`src/rtl/breath_sequencer_if.sv`:
```
// -----------------------------------------------------------------------------
// breath_sequencer_if
// Bundles the run request and the observable outputs of the breathing-light
// sequencer.
//   en    : run request driven by the controller (master)
//   led   : registered PWM pin from the sequencer (slave)
//   check : one-cycle end-of-breath pulse
//   duty  : current duty register, PWM_BITS wide
//   state : FSM state code (IDLE=0, RAMP_UP=1, HOLD_HI=2, RAMP_DOWN=3, HOLD_LO=4)
// -----------------------------------------------------------------------------
interface breath_sequencer_if #(
    parameter int PWM_BITS = 8
);
    logic                en;
    logic                led;
    logic                check;
    logic [PWM_BITS-1:0] duty;
    logic [2:0]          state;

    modport master (output en, input led, input check, input duty, input state);
    modport slave  (input en, output led, output check, output duty, output state);
endinterface

```
`src/rtl/breath_sequencer.sv`:
```
// -----------------------------------------------------------------------------
// breath_sequencer
// Breathing-light controller. A free-running PWM counter compares against a
// duty register; the FSM ramps duty up, holds at peak, ramps down, holds dark,
// and pulses check for one clock at the end of every breath. Dropping en lets
// the current breath finish before returning to IDLE.
// Ports:
//   clk   : system clock, rising edge
//   rst   : asynchronous reset, active low
//   bus   : breath_sequencer_if.slave (en in; led, check, duty, state out)
// -----------------------------------------------------------------------------
module breath_sequencer #(
    parameter int PWM_BITS     = 8,
    parameter int STEP_CYCLES  = 4,
    parameter int HOLD_PERIODS = 8
) (
    input  logic              clk,
    input  logic              rst,
    breath_sequencer_if.slave bus
);

    localparam int STEP_W = (STEP_CYCLES  > 1) ? $clog2(STEP_CYCLES)  : 1;
    localparam int HOLD_W = (HOLD_PERIODS > 1) ? $clog2(HOLD_PERIODS) : 1;

    localparam logic [PWM_BITS-1:0] PWM_MAX   = {PWM_BITS{1'b1}};
    localparam logic [PWM_BITS-1:0] PWM_ZERO  = {PWM_BITS{1'b0}};
    localparam logic [STEP_W-1:0]   STEP_LAST = STEP_W'(STEP_CYCLES - 1);
    localparam logic [HOLD_W-1:0]   HOLD_LAST = HOLD_W'(HOLD_PERIODS - 1);

    localparam logic [2:0] S_IDLE      = 3'd0;
    localparam logic [2:0] S_RAMP_UP   = 3'd1;
    localparam logic [2:0] S_HOLD_HI   = 3'd2;
    localparam logic [2:0] S_RAMP_DOWN = 3'd3;
    localparam logic [2:0] S_HOLD_LO   = 3'd4;

    logic [2:0]          state_q,    state_d;
    logic [PWM_BITS-1:0] duty_q,     duty_d;
    logic [PWM_BITS-1:0] pwm_cnt_q,  pwm_cnt_d;
    logic [STEP_W-1:0]   step_cnt_q, step_cnt_d;
    logic [HOLD_W-1:0]   hold_cnt_q, hold_cnt_d;
    logic                led_q,      led_d;
    logic                check_q,    check_d;

    logic active_s;
    logic period_end_s;
    logic step_s;
    logic hold_done_s;
    logic ramp_s;
    logic hold_s;

    // PWM datapath: counter, period/step/hold strobes and next pin value
    always_comb begin
        active_s     = (state_q != S_IDLE);
        ramp_s       = (state_q == S_RAMP_UP) || (state_q == S_RAMP_DOWN);
        hold_s       = (state_q == S_HOLD_HI) || (state_q == S_HOLD_LO);
        period_end_s = active_s && (pwm_cnt_q == PWM_MAX);
        step_s       = period_end_s && ramp_s && (step_cnt_q == STEP_LAST);
        hold_done_s  = period_end_s && hold_s && (hold_cnt_q == HOLD_LAST);
        if (active_s) begin
            pwm_cnt_d = pwm_cnt_q + PWM_BITS'(1);
        end else begin
            pwm_cnt_d = PWM_ZERO;
        end
        // Compare uses the current counter, so the pin lags pwm_cnt by one clock
        led_d = active_s && (pwm_cnt_q < duty_q);
    end

    // Breath FSM: state sequencing, duty stepping and end-of-breath pulse
    always_comb begin
        state_d = state_q;
        duty_d  = duty_q;
        check_d = 1'b0;
        case (state_q)
            S_IDLE: begin
                duty_d = PWM_ZERO;
                if (bus.en) begin
                    state_d = S_RAMP_UP;
                end else begin
                    state_d = S_IDLE;
                end
            end
            S_RAMP_UP: begin
                // The step that finds duty already at MAX spends a full extra
                // step interval at peak before leaving the ramp
                if (step_s && (duty_q == PWM_MAX)) begin
                    state_d = S_HOLD_HI;
                end else if (step_s) begin
                    duty_d = duty_q + PWM_BITS'(1);
                end else begin
                    duty_d = duty_q;
                end
            end
            S_HOLD_HI: begin
                if (hold_done_s) begin
                    state_d = S_RAMP_DOWN;
                end else begin
                    state_d = S_HOLD_HI;
                end
            end
            S_RAMP_DOWN: begin
                if (step_s && (duty_q == PWM_ZERO)) begin
                    state_d = S_HOLD_LO;
                end else if (step_s) begin
                    duty_d = duty_q - PWM_BITS'(1);
                end else begin
                    duty_d = duty_q;
                end
            end
            S_HOLD_LO: begin
                // en is only looked at here, which is what makes a stop graceful
                if (hold_done_s) begin
                    check_d = 1'b1;
                    if (bus.en) begin
                        state_d = S_RAMP_UP;
                    end else begin
                        state_d = S_IDLE;
                    end
                end else begin
                    state_d = S_HOLD_LO;
                end
            end
            default: begin
                state_d = S_IDLE;
                duty_d  = PWM_ZERO;
            end
        endcase
    end

    // Step and hold period counters, cleared on every state change
    always_comb begin
        step_cnt_d = step_cnt_q;
        hold_cnt_d = hold_cnt_q;
        if (state_d != state_q) begin
            step_cnt_d = {STEP_W{1'b0}};
            hold_cnt_d = {HOLD_W{1'b0}};
        end else if (period_end_s && ramp_s) begin
            if (step_s) begin
                step_cnt_d = {STEP_W{1'b0}};
            end else begin
                step_cnt_d = step_cnt_q + STEP_W'(1);
            end
        end else if (period_end_s && hold_s) begin
            if (hold_done_s) begin
                hold_cnt_d = {HOLD_W{1'b0}};
            end else begin
                hold_cnt_d = hold_cnt_q + HOLD_W'(1);
            end
        end else begin
            step_cnt_d = step_cnt_q;
            hold_cnt_d = hold_cnt_q;
        end
    end

    // State register bank with asynchronous active-low reset
    always_ff @(posedge clk or negedge rst) begin
        if (!rst) begin
            state_q    <= S_IDLE;
            duty_q     <= PWM_ZERO;
            pwm_cnt_q  <= PWM_ZERO;
            step_cnt_q <= {STEP_W{1'b0}};
            hold_cnt_q <= {HOLD_W{1'b0}};
            led_q      <= 1'b0;
            check_q    <= 1'b0;
        end else begin
            state_q    <= state_d;
            duty_q     <= duty_d;
            pwm_cnt_q  <= pwm_cnt_d;
            step_cnt_q <= step_cnt_d;
            hold_cnt_q <= hold_cnt_d;
            led_q      <= led_d;
            check_q    <= check_d;
        end
    end

    assign bus.led   = led_q;
    assign bus.check = check_q;
    assign bus.duty  = duty_q;
    assign bus.state = state_q;

endmodule

```
`src/flat_wrapper.sv`:
```
// flat-port wrapper written by rule: the top's interface ports become plain ports
module breath_sequencer_flat 
#(
    parameter int PWM_BITS     = 8,
    parameter int STEP_CYCLES  = 4,
    parameter int HOLD_PERIODS = 8
)
  (clk, rst, bus_en, bus_led, bus_check, bus_duty, bus_state);
  breath_sequencer_if #(.PWM_BITS(PWM_BITS)) bus_i ();
  input  logic clk;
  input  logic rst;
  input wire logic [$bits(bus_i.en)-1:0] bus_en;
  output wire logic [$bits(bus_i.led)-1:0] bus_led;
  output wire logic [$bits(bus_i.check)-1:0] bus_check;
  output wire logic [$bits(bus_i.duty)-1:0] bus_duty;
  output wire logic [$bits(bus_i.state)-1:0] bus_state;
  assign bus_i.en = bus_en;
  assign bus_led = bus_i.led;
  assign bus_check = bus_i.check;
  assign bus_duty = bus_i.duty;
  assign bus_state = bus_i.state;
  breath_sequencer #(.PWM_BITS(PWM_BITS), .STEP_CYCLES(STEP_CYCLES), .HOLD_PERIODS(HOLD_PERIODS)) u_core (.clk(clk), .rst(rst), .bus(bus_i));
endmodule
```
`config.mk`:
```
export PLATFORM = ihp-sg13g2
export DESIGN_NAME = breath_sequencer_flat
export DESIGN_NICKNAME = d
export VERILOG_FILES = /design/src/rtl/breath_sequencer_if.sv /design/src/rtl/breath_sequencer.sv /design/src/flat_wrapper.sv
export SDC_FILE = /design/constraint.sdc
export NUM_CORES = 1
export LEC_CHECK = 0
export BUFFER_PORTS_ARGS = -buffer_cell sg13g2_buf_2
export CAP_MARGIN = 10
export CORE_MARGIN = 18
export CORE_UTILIZATION = 45
export DETAILED_ROUTE_END_ITERATION = 7
export HOLD_SLACK_MARGIN = 0.1
export PLACE_DENSITY = 0.62
export SLEW_MARGIN = 10
export SYNTH_ARGS = -nofsm -noshare
export SYNTH_HDL_FRONTEND = slang
export SYNTH_SLANG_ARGS = --single-unit
```
`constraint.sdc`:
```
create_clock -name clk -period 2.9 [get_ports clk]
set_input_delay 0.435 -clock clk [delete_from_list [all_inputs] [get_ports clk]]
set_output_delay 0.435 -clock clk [all_outputs]
set_load 0.1 [all_outputs]
```
==> results of run 1 <==
==> critical path, cell delays in order (launching register included) <==
cell and delay (ns):
dfrbpq_1 0.28, nand4_1 0.26, nor4_2 0.30, nand3_1 0.32, nand3_1 0.09, a21o_1 0.08
==> worst min path at each step <==
stage	from	end	slack (ns)	cells after the start
after floorplan	u_core.hold_cnt_q[2]	u_core.hold_cnt_q[2]	0.30	2
after global placement	u_core.hold_cnt_q[2]	u_core.hold_cnt_q[2]	0.32	2
after detailed placement	u_core.bus.state[1]	u_core.bus.check	0.31	1
after CTS	u_core.hold_cnt_q[2]	u_core.hold_cnt_q[2]	0.33	2
after global routing	u_core.hold_cnt_q[2]	u_core.hold_cnt_q[2]	0.36	2
final	u_core.hold_cnt_q[2]	u_core.hold_cnt_q[2]	0.33	2
==> cells in the mapped netlist (2+ instances only) <==
master and count:
a21o_1 2, a21oi_1 4, a221oi_1 2, a22oi_1 2, and2_1 7, and3_1 2
and4_1 2, buf_1 3, buf_2 2, buf_4 4, buf_8 2, dfrbpq_1 26
inv_1 9, mux2_1 4, nand2_1 19, nand2b_1 10, nand3_1 19, nand3b_1 4
nand4_1 12, nor2_1 20, nor2b_1 4, nor3_1 11, nor4_1 6, nor4_2 2
o21ai_1 16, or2_1 7, or3_1 2, or4_1 3, xnor2_1 12, xor2_1 2
==> flip-flops by register name, summed over array words and instances, names as in the netlist <==
signal	cells
u_core.step_cnt_q	2
u_core.bus.state	3
u_core.pwm_cnt_q	8
u_core.hold_cnt_q	3
u_core.bus.check	1
u_core.bus.duty	8
u_core.bus.led	1
==> routing by layer <==
metal,track usage,vias up
Metal1,-,868
Metal2,0.1465,765
Metal3,0.1068,39
Metal4,0,0
Metal5,0,-
==> metrics by stage <==
stage,hold WS [ns],worst slack (ns),instance area (um2),util
2_1_floorplan,0.2985,1.392,3277,-
3_3_place_gp,0.3198,1.459,3406,0.4820
3_5_place_dp,0.3140,1.486,3406,0.4820
4_1_cts,0.3348,1.456,3489,0.4938
5_1_grt,0.3615,1.329,3489,0.4938
6_report,0.3300,1.438,3489,0.4938
==> power by group <==
| part | internal [mW] | switching (mW) |
|---|---|---|
| combinational | 0.00131 | 0.00499 |
| clock | 0.0659 | 0.0800 |
| sequential | 0.475 | 0 |
==> final cells by class <==
type / instances / share of cell area
Timing Repair Buffer: 34 / 0.07852
Sequential cell: 26 / 0.3651
Multi-Input combinational cell: 178 / 0.5185
Clock inverter: 2 / 0.003120
Clock buffer: 5 / 0.02080
Inverter: 9 / 0.01404
==> cells by family (layout without fill, tap and decap cells) <==
logic type                Yosys count  after routing  synth area share
AOI/OAI and AO/OA                  28             28           0.08747
xor gates and xnor gates           14             14           0.06202
buffers and inverters              20             50           0.05925
and+or+nand+nor                   132            132            0.3804
muxes                               4              4           0.02215
DFF                                26             26            0.3887
==> out/metrics.csv, run 1 <==
stage;metric;value;unit
outcome;outcome;finished, final reports clean;
sta;setup_violations;0;
sta;grt_setup_unrepaired;no;
setup_path;crit_start;u_core.bus.duty[0];
power;p_leak;231.3;nW
setup_path;end_kind;flop;
sta;drv_fanout;0;
clock_tree;root_buffer;buf_4;
setup_path;crit_required;2.98;ns
power;p_per_area;179.9;nW/um2
setup_path;arrival;1.54;ns
clock_tree;hold_buffers;0;
setup_path;ff2ff_path_depth;5;
synth;synth_area;3277;um2
global_route;grt_use_total;0.06228;
sta;max_freq;683.9;MHz
die;pin_count;16;
die;start_util;0.4638;
sta;post-route-min-period;1.462;ns
cells_and_area;drive_above_1_share;0.1024;
clock_tree;clk_latency;0.20;ns
place;placedCellCount;247;
global_route;grt_max_degree;9;
place;hpwl;4867;um
synth;synth_top_area_cell;dfrbpq_1;
global_route;antenna_found_initial;0;
power;ir_worst_vdd;3.269;mV
synth;synthCells;224;
sta;tightest_slew;0.3162;ns
sta;relSlewSlack;0.8739;
setup_path;cp-endpoint;u_core.bus.duty[6];
synth;yosys_warnings;1;
sta;period_share;0.5042;
drt;highest_layer;Metal4;
synth;syn_nets;227;
clock_tree;htreeDepth;2;
sta;hold_viol;0;
synth;synth_cell_type_count;34;
drt;route.detailed.drc;0;
clock_tree;post-cts-setup-buffer-count;0;
cells_and_area;mostFrequentLayoutCell;dfrbpq_1;
drt;drt-vias-per-instance;6.583;
setup_path;rr_endpoint;u_core.bus.duty[6];
die;row_count;22;
drt;via_count;1672;
cells_and_area;ff_latch_area;1274;um2
sta;fin_skew;0.008153;ns
clock_tree;cts.clk_slew.worst_paths;0.05;ns
drt;first_pass_iters;4;
drt;wl_metal2;3193;um
clock_tree;postCtsResizedCells;0;
cells_and_area;multi_input_area;1809;um2
synth;synth_ff_type;dfrbpq_1;
cells_and_area;fin_nets;257;
drt;dr_wl_metal3;3015;um
setup_path;path_class;flop to flop;
synth;yosysSeqAreaShare;0.3887;
sta;drv_slew;0;
die;die_area;14720;um2
place;gp_congestion;0.4670;
clock_tree;cts-buffers-inserted;5;
clock_tree;cts_tree;built;
drt;drt_iter0_drc;118;
synth;syn_area_per_cell;14.63;um2
drt;ant_nets;0;
synth;synth_top_area_frac;0.3887;
power;power.total;0.6278;mW
die;fp.dieH;121.3;um
sta;fin_tns_setup;0;ns
die;tap_cells;0;
die;core_area;7065;um2
cells_and_area;stdcell_count;254;
clock_tree;cts_buffer_depth;2;
global_route;grt_first_pass_wirelength;10220;um
global_route;grt_pass1_vias;1678;
global_route;grt_overflow;0;
clock_tree;cts_sinks;26;
cells_and_area;area_growth;6.478;%
place;numPortBuffers;15;
setup_path;worstSetupStartpointType;flop;
synth;synth_area_leaders;dfrbpq_1 39%, xnor2_1 5.3%, nand3_1 5.3%, nor2_1 4.4%, o21ai_1 4.4%;
die;die_w;121.3;um
setup_path;cp_max_fo;7;
setup_path;r2r_slack;1.44;ns
drt;wl_metal4;155;um
cells_and_area;nFillCells;449;
drt;routed_wl;6363;um
cells_and_area;num_antenna_cells;0;
drt;wire_per_inst;25.05;um
run;cap_violations;0;
worst_hold_path;hp-class;flop to flop;
setup_path;reg2reg_from;u_core.bus.duty[0];
cells_and_area;final_cell_mix;26 x dfrbpq_1, 20 x nor2_1, 19 x nand3_1, 19 x nand2_1, 19 x buf_1;
synth;synth-seq-cells;26;
Note: power is estimated with default switching activity, not from simulation.
==> inputs of run 2 (changes only) <==
PLACE_DENSITY = 0.64   (was 0.62)
clock period = 1.24 ns   (was 2.9 ns; I/O delays follow)
==> run 2 against run 1 <==
  * Critical endpoint is now u_core.bus.duty[3]
  * Fmax grew 25%
  * Non-clock buffer count is 31 higher
  * Highest routed layer unchanged
  * Global-route usage up 0.27 points
  * Flip-flop and latch count did not move
  * Clock skew is 0.0027 ns lower
  * Largest cell class unchanged
  * Via count is 6.5% higher
  * Utilization grew 4.2 points
  * Clock-buffer cell count is the same
  * Worst hold slack worse by 0.14 ns
  * Combinational power rose by 150%
==> out/metrics.csv, run 2 (same netlist as run 1, synthesis figures left out) <==
stage;metric;value;unit;change
drt;drt-vias-per-instance;6.246;;-5.1%
global_route;grt_first_pass_wirelength;10630;um;+3.9%
cells_and_area;mostFrequentLayoutCell;buf_1;;
setup_path;path_cells;and4_2 > nand3_1 > or2_2 > buf_2 > or4_1 > nand3b_1;;
setup_path;rr_endpoint;u_core.bus.duty[3];;
die;die_area;14720;um2;unchanged
setup_path;cp-endpoint;u_core.bus.duty[3];;
clock_tree;cts-buffers-inserted;5;;unchanged
setup_path;max_stage_delay;0.21;ns;-0.11 ns
setup_path;reg2reg_from;u_core.pwm_cnt_q[3];;
drt;route.detailed.drc;0;;unchanged
setup_path;crit_start;u_core.pwm_cnt_q[3];;
worst_hold_path;hp-class;primary input to asynchronous set/reset pin;;
run;cap_violations;0;;unchanged
clock_tree;cts.clk_slew.worst_paths;0.05;ns;about the same
power;p_per_area;385.3;nW/um2;+110%
setup_path;r2r_slack;0.07;ns;-1.37 ns
global_route;grt_pass1_vias;1740;;+3.7%
sta;period_share;0.9430;;+0.4388
drt;wire_per_inst;23.26;um;-7.2%
setup_path;ff2ff_path_depth;6;;+1
place;dpl_worst_slack;0.04048;ns;-1.445 ns
cells_and_area;drive_above_1_share;0.1719;;+0.06957
clock_tree;htreeDepth;2;;unchanged
setup_path;cp_slowest_cell;and4_2;;
drt;highest_layer;Metal4;;
cells_and_area;final_cell_mix;40 x buf_1, 24 x buf_2, 20 x nor2_1;;
power;p_leak;213.9;nW;-7.5%
setup_path;arrival;1.25;ns;-0.29 ns
drt;dr_wl_metal3;2875;um;-4.6%
global_route;grt_max_degree;9;;unchanged
drt;via_count;1780;;+6.5%
sta;relSlewSlack;0.9123;;+0.03843
drt;wl_metal2;3404;um;+6.6%
sta;hold_viol;0;;unchanged
sta;drv_slew;0;;unchanged
cells_and_area;area_growth;15.61;%;
setup_path;crit_required;1.32;ns;-1.66 ns
clock_tree;cts_tree;built;;
drt;wl_metal4;349;um;+130%
sta;setup_slack;0.07065;ns;-1.367 ns
global_route;grt_overflow;0;;unchanged
die;die_w;121.3;um;unchanged
setup_path;critPathTopFamily;simple AND/OR/NAND/NOR gates;;
clock_tree;hold_buffers;0;;unchanged
place;gp_congestion;0.4872;;+4.3%
clock_tree;root_buffer;buf_4;;
power;ir_worst_vdd;2.502;mV;-23%
drt;drt_iter0_drc;131;;+11%
sta;setup_violations;0;;unchanged
global_route;antenna_found_initial;0;;unchanged
sta;drv_fanout;0;;unchanged
outcome;outcome;finished, final reports clean;;
die;pin_count;16;;unchanged
setup_path;cp_num_cells;6;;+1
die;core_area;7065;um2;unchanged
place;numPortBuffers;15;;unchanged
global_route;grt_use_total;0.06498;;+0.002696
place;hpwl;5174;um;+6.3%
drt;ant_nets;0;;unchanged
cells_and_area;fin_nets;288;;+12%
die;fp.dieH;121.3;um;unchanged
die;tap_cells;0;;unchanged
cells_and_area;ff_latch_area;1290;um2;+1.3%
sta;fin_skew;0.005446;ns;-0.002707 ns
cells_and_area;multi_input_area;1834;um2;+1.4%
setup_path;cp_max_fo;7;;unchanged
sta;post-route-min-period;1.169;ns;-0.2928 ns
sta;tightest_slew;0.2198;ns;-0.09636 ns
die;start_util;0.4638;;unchanged
drt;first_pass_iters;4;;unchanged
setup_path;end_kind;flop;;
sta;max_freq;855.2;MHz;+25%
drt;routed_wl;6629;um;+4.2%
setup_path;path_class;flop to flop;;
clock_tree;cts_sinks;26;;unchanged
die;row_count;22;;unchanged
setup_path;path_buf_inv;1;;+1
cells_and_area;num_antenna_cells;0;;unchanged
clock_tree;cts_buffer_depth;2;;unchanged
clock_tree;clk_latency;0.19;ns;about the same
cells_and_area;post-route-util;0.5362;;+0.04237
setup_path;worstSetupStartpointType;flop;;
cells_and_area;nFillCells;448;;-0.22%
-- run 2: worst register-to-register path, stage by stage, from the launching register on --
cell	delay, ns
dfrbpq_1	0.20
and4_2	0.21
nand3_1	0.10
or2_2	0.20
buf_2	0.11
or4_1	0.20
nand3b_1	0.05
-- run 2: metal layers --
layer   global-route usage  up-vias
Metal4                   0        0
Metal1                   -      933
Metal2              0.1637      792
Metal5                   0        -
Metal3              0.1031       55
-- run 2: worst min path at each step --
stage	cells after the start	end	slack (ns)	from
final	1	u_core.step_cnt_q[1]	0.19	rst
after global routing	1	u_core.step_cnt_q[1]	0.18	rst
after CTS	1	u_core.step_cnt_q[1]	0.19	rst
after detailed placement	2	u_core.hold_cnt_q[2]	0.32	u_core.hold_cnt_q[2]
after global placement	2	u_core.hold_cnt_q[2]	0.32	u_core.hold_cnt_q[2]
after floorplan	0	u_core.bus.check	0.28	rst
-- run 2: through the flow --
step / power (mW) / std cells / cell area [um2] / setup TNS, ns / hold slack (ns)
after floorplan: 1.130 / 224 / 3317 / -0.3831 / 0.2830
after global placement: 1.145 / 267 / 3587 / 0 / 0.3187
after detailed placement: 1.145 / 267 / 3587 / 0 / 0.3199
after CTS: 1.470 / 274 / 3671 / 0 / 0.1890
after global routing: 1.498 / 285 / 3788 / -0.001033 / 0.1836
final: 1.460 / 285 / 3788 / 0 / 0.1907
-- run 2: area by class of cell --
| class | count | area share |
|---|---|---|
| multi-input cells | 178 | 0.4842 |
| flip-flops and latches | 26 | 0.3405 |
| repair buffers | 65 | 0.1403 |
| clock buffers | 5 | 0.01916 |
| inverters | 9 | 0.01293 |
| clock inverters | 2 | 0.002874 |
-- run 2: power by group --
| part | internal (mW) | switching (mW) |
|---|---|---|
| combinational | 0.00356 | 0.0121 |
| clock | 0.154 | 0.176 |
| sequential | 1.11 | 0 |
| total | 1.27 | 0.188 |
-- run 2: what timing repair did --
item	4_1_cts	5_1_grt
endpoints found under the setup margin	0	13
setup buffers	0	11
gates resized for setup	0	9
==> inputs of run 3 (changes only) <==
ABC_AREA = 1   (was not set)
PLACE_DENSITY = 0.65   (was 0.64)
==> run 3 against run 2 <==
  * The run now ends with negative setup slack unresolved
  * Worst hold slack improved by 0.038 ns
  * Die area fell by 9.8%
  * Setup slack worse by 0.27 ns
  * Sequential power about the same
  * Flip-flop and latch count unchanged
  * Non-clock buffer count grew 14
  * Clock power increased by 6.6%
  * Fmax shrank 19%
  * Via count fell by 9.7%
  * Clock skew fell by 0.0023 ns
  * Critical path depth up 7
  * Global-route usage down 0.13 points
==> out/metrics.csv, run 3 <==
stage;metric;value;unit;change
synth;synth_simple_gate_area_share;0.3289;;-0.05155
place;dpl_worst_slack;-0.1568;ns;-0.1972 ns
synth;yosysSeqAreaShare;0.4509;;+0.06218
die;tap_cells;0;;unchanged
synth;synth_top_area_cell;dfrbpq_1;;
sta;drv_slew;0;;unchanged
sta;hold_viol;0;;unchanged
sta;period_share;1.159;;+0.2163
setup_path;cp_max_fo;5;;-2
place;hpwl;4231;um;-18%
drt;drt-vias-per-instance;5.564;;-11%
setup_path;reg2reg_from;u_core.pwm_cnt_q[1];;
synth;yosys_warnings;1;;unchanged
clock_tree;htreeDepth;2;;unchanged
synth;synth_mux_area_frac;0;;-0.02215
clock_tree;root_buffer;buf_4;;
cells_and_area;finalInstanceArea;3609;um2;-4.7%
sta;tightest_slew;0.2456;ns;+0.02574 ns
drt;wire_per_inst;19.38;um;-17%
synth;synth_comb_area_leader;simple AND/OR/NAND/NOR gates;;
place;place_area;3357;um2;-6.4%
cells_and_area;mostFrequentLayoutCell;buf_1;;
power;p_per_area;410.7;nW/um2;+6.6%
clock_tree;cts_sinks;26;;unchanged
sta;drv_fanout;0;;unchanged
sta;setup_slack;-0.1975;ns;-0.2682 ns
drt;route.detailed.drc;0;;unchanged
cells_and_area;num_antenna_cells;0;;unchanged
power;p_leak;162.2;nW;-24%
synth;syn_area_per_cell;13.85;um2;-5.3%
sta;fin_skew;0.003174;ns;-0.002272 ns
worst_hold_path;hp-class;primary input to asynchronous set/reset pin;;
cells_and_area;post-route-util;0.6064;;+0.07019
clock_tree;cts.clk_slew.worst_paths;0.05;ns;about the same
drt;drt_iter0_drc;84;;-36%
global_route;antenna_found_initial;0;;unchanged
outcome;outcome;complete, but fails checks;;
cells_and_area;area_growth;27.75;%;
setup_path;crit_start;u_core.pwm_cnt_q[1];;
synth;synth.most_common_cell;nand2_1;;
global_route;grt_overflow;0;;unchanged
sta;relSlewSlack;0.9021;;-0.01026
drt;wl_metal4;209;um;-40%
setup_path;arrival;1.52;ns;+0.27 ns
global_route;grt_pass1_vias;1664;;-4.4%
die;row_count;20;;-9.1%
global_route;grt_max_degree;9;;unchanged
global_route;grt_use_total;0.06365;;-0.001328
outcome;violations;negative setup slack;;
die;pin_count;16;;unchanged
synth;syn_nets;207;;-8.8%
synth;synth_cell_type_count;22;;-35%
synth;synth_compound_area_frac;0.08664;;-0.0008210
cells_and_area;drive_above_1_share;0.2422;;+0.07028
setup_path;worstSetupStartpointType;flop;;
cells_and_area;final_cell_mix;55 x buf_1, 26 x inv_1, 26 x nor2_1;;
synth;synth_top_area_frac;0.4509;;+0.06218
die;core_area;5951;um2;-16%
setup_path;end_kind;flop;;
place;gp_congestion;0.4682;;-3.9%
clock_tree;cts_buffer_depth;2;;unchanged
drt;first_pass_iters;4;;unchanged
sta;timing.hold.ws;0.2289;ns;+0.03821 ns
drt;dr_wl_metal3;2316;um;-19%
die;die_area;13280;um2;-9.8%
sta;post-route-min-period;1.438;ns;+0.2682 ns
die;die_w;115.2;um;-5.0%
synth;synth_area;2825;um2;-14%
synth;synth-seq-cells;26;;unchanged
sta;max_freq;695.6;MHz;-19%
clock_tree;cts-buffers-inserted;5;;unchanged
drt;via_count;1608;;-9.7%
sta;grt_setup_unrepaired;yes;;
synth;synth_area_leaders;dfrbpq_1 45%, nand2_1 8.5%, nor2_1 7.7%, xnor2_1 5.7%, inv_1 4.8%;;
place;numPortBuffers;15;;unchanged
synth;synthCells;204;;-8.9%
power;ir_worst_vdd;4.347;mV;+74%
clock_tree;cts_tree;built;;
sta;setup_violations;16;;+16
global_route;grt_first_pass_wirelength;9878;um;-7.0%
die;start_util;0.4747;;+0.01090
setup_path;path_class;flop to flop;;
cells_and_area;fin_nets;291;;+1.0%
clock_tree;clk_latency;0.20;ns;about the same
die;fp.dieH;115.2;um;-5.0%
setup_path;ff2ff_path_depth;13;;+7
setup_path;crit_required;1.32;ns;about the same
drt;wl_metal2;3073;um;-9.7%
synth;synth_ff_type;dfrbpq_1;;
drt;routed_wl;5601;um;-16%
synth;yosys-top-cells-count;33 x nand2_1, 30 x nor2_1, 26 x dfrbpq_1;;
synth;synth-xor-area-share;0.06680;;+0.004783
run;cap_violations;0;;unchanged
sta;fin_tns_setup;-2.701;ns;-2.701 ns
drt;ant_nets;0;;unchanged
run 3: cell type report:
cell class / instances / area [um2]
clock buffer: 6 / 79.83
clock inverter: 2 / 10.89
fill: 333 / 2342
inverter: 27 / 152.4
multi-input combinational: 149 / 1433
sequential: 26 / 1294
timing repair buffer: 79 / 638.7
run 3: through the flow:
step / power [mW] / cells
global route: 1.522 / 289
CTS: 1.489 / 293
detailed placement: 1.145 / 268
floorplan: 1.131 / 204
finish: 1.482 / 289
global placement: 1.144 / 268
run 3: where the power goes:
part,internal [mW],switching (mW)
registers,1.11,0
logic,0.00306,0.0113
clock network,0.163,0.190
run 3: path summary, 6_finish.rpt:
check / slack (ns) / to
worst max-delay path: -0.20 / u_core.hold_cnt_q[0]
worst min-delay path: 0.23 / u_core.bus.state[0]
worst max register to register: -0.20 / u_core.hold_cnt_q[0]
worst min register to register: 0.32 / u_core.pwm_cnt_q[7]
max in group asynchronous: 0.71 / u_core.bus.duty[2]
min in group clk: 0.32 / u_core.pwm_cnt_q[7]
run 3: layer usage:
layer | part of all wire | track usage | vias to the layer above
Metal4 | 0.037 | 0 | 2
Metal5 | 0.00036 | 0 | -
Metal1 | - | - | 855
Metal2 | 0.55 | 0.1711 | 711
Metal3 | 0.41 | 0.09379 | 40
run 3: repair_timing:
action / CTS / global route
resized for setup: 10 / 9
pin swaps: 5 / 10
hold buffers: 0 / 0
gates cloned: 0 / 0
endpoints found under the hold margin: 0 / 0
endpoints found under the setup margin: 13 / 19
setup buffers: 17 / 6
run 3: logic make-up after synthesis:
group | count (synthesis)
buffers and inverters | 29
AO/OA/AOI/OAI | 26
flip-flops | 26
XOR/XNOR | 13
AND/OR/NAND/NOR | 110
run 3: critical path, cell delays in order, from the launching register on:
cell and delay (ns):
dfrbpq_2 0.20, nand2_2 0.06, nor3_2 0.09, nand4_1 0.13, buf_4 0.11, nor3_2 0.08, and2_2 0.14, buf_1 0.08
nand2_2 0.05, nand2_2 0.04, nand3_1 0.11, nand2_1 0.07, nand2_2 0.10, nor2_1 0.07
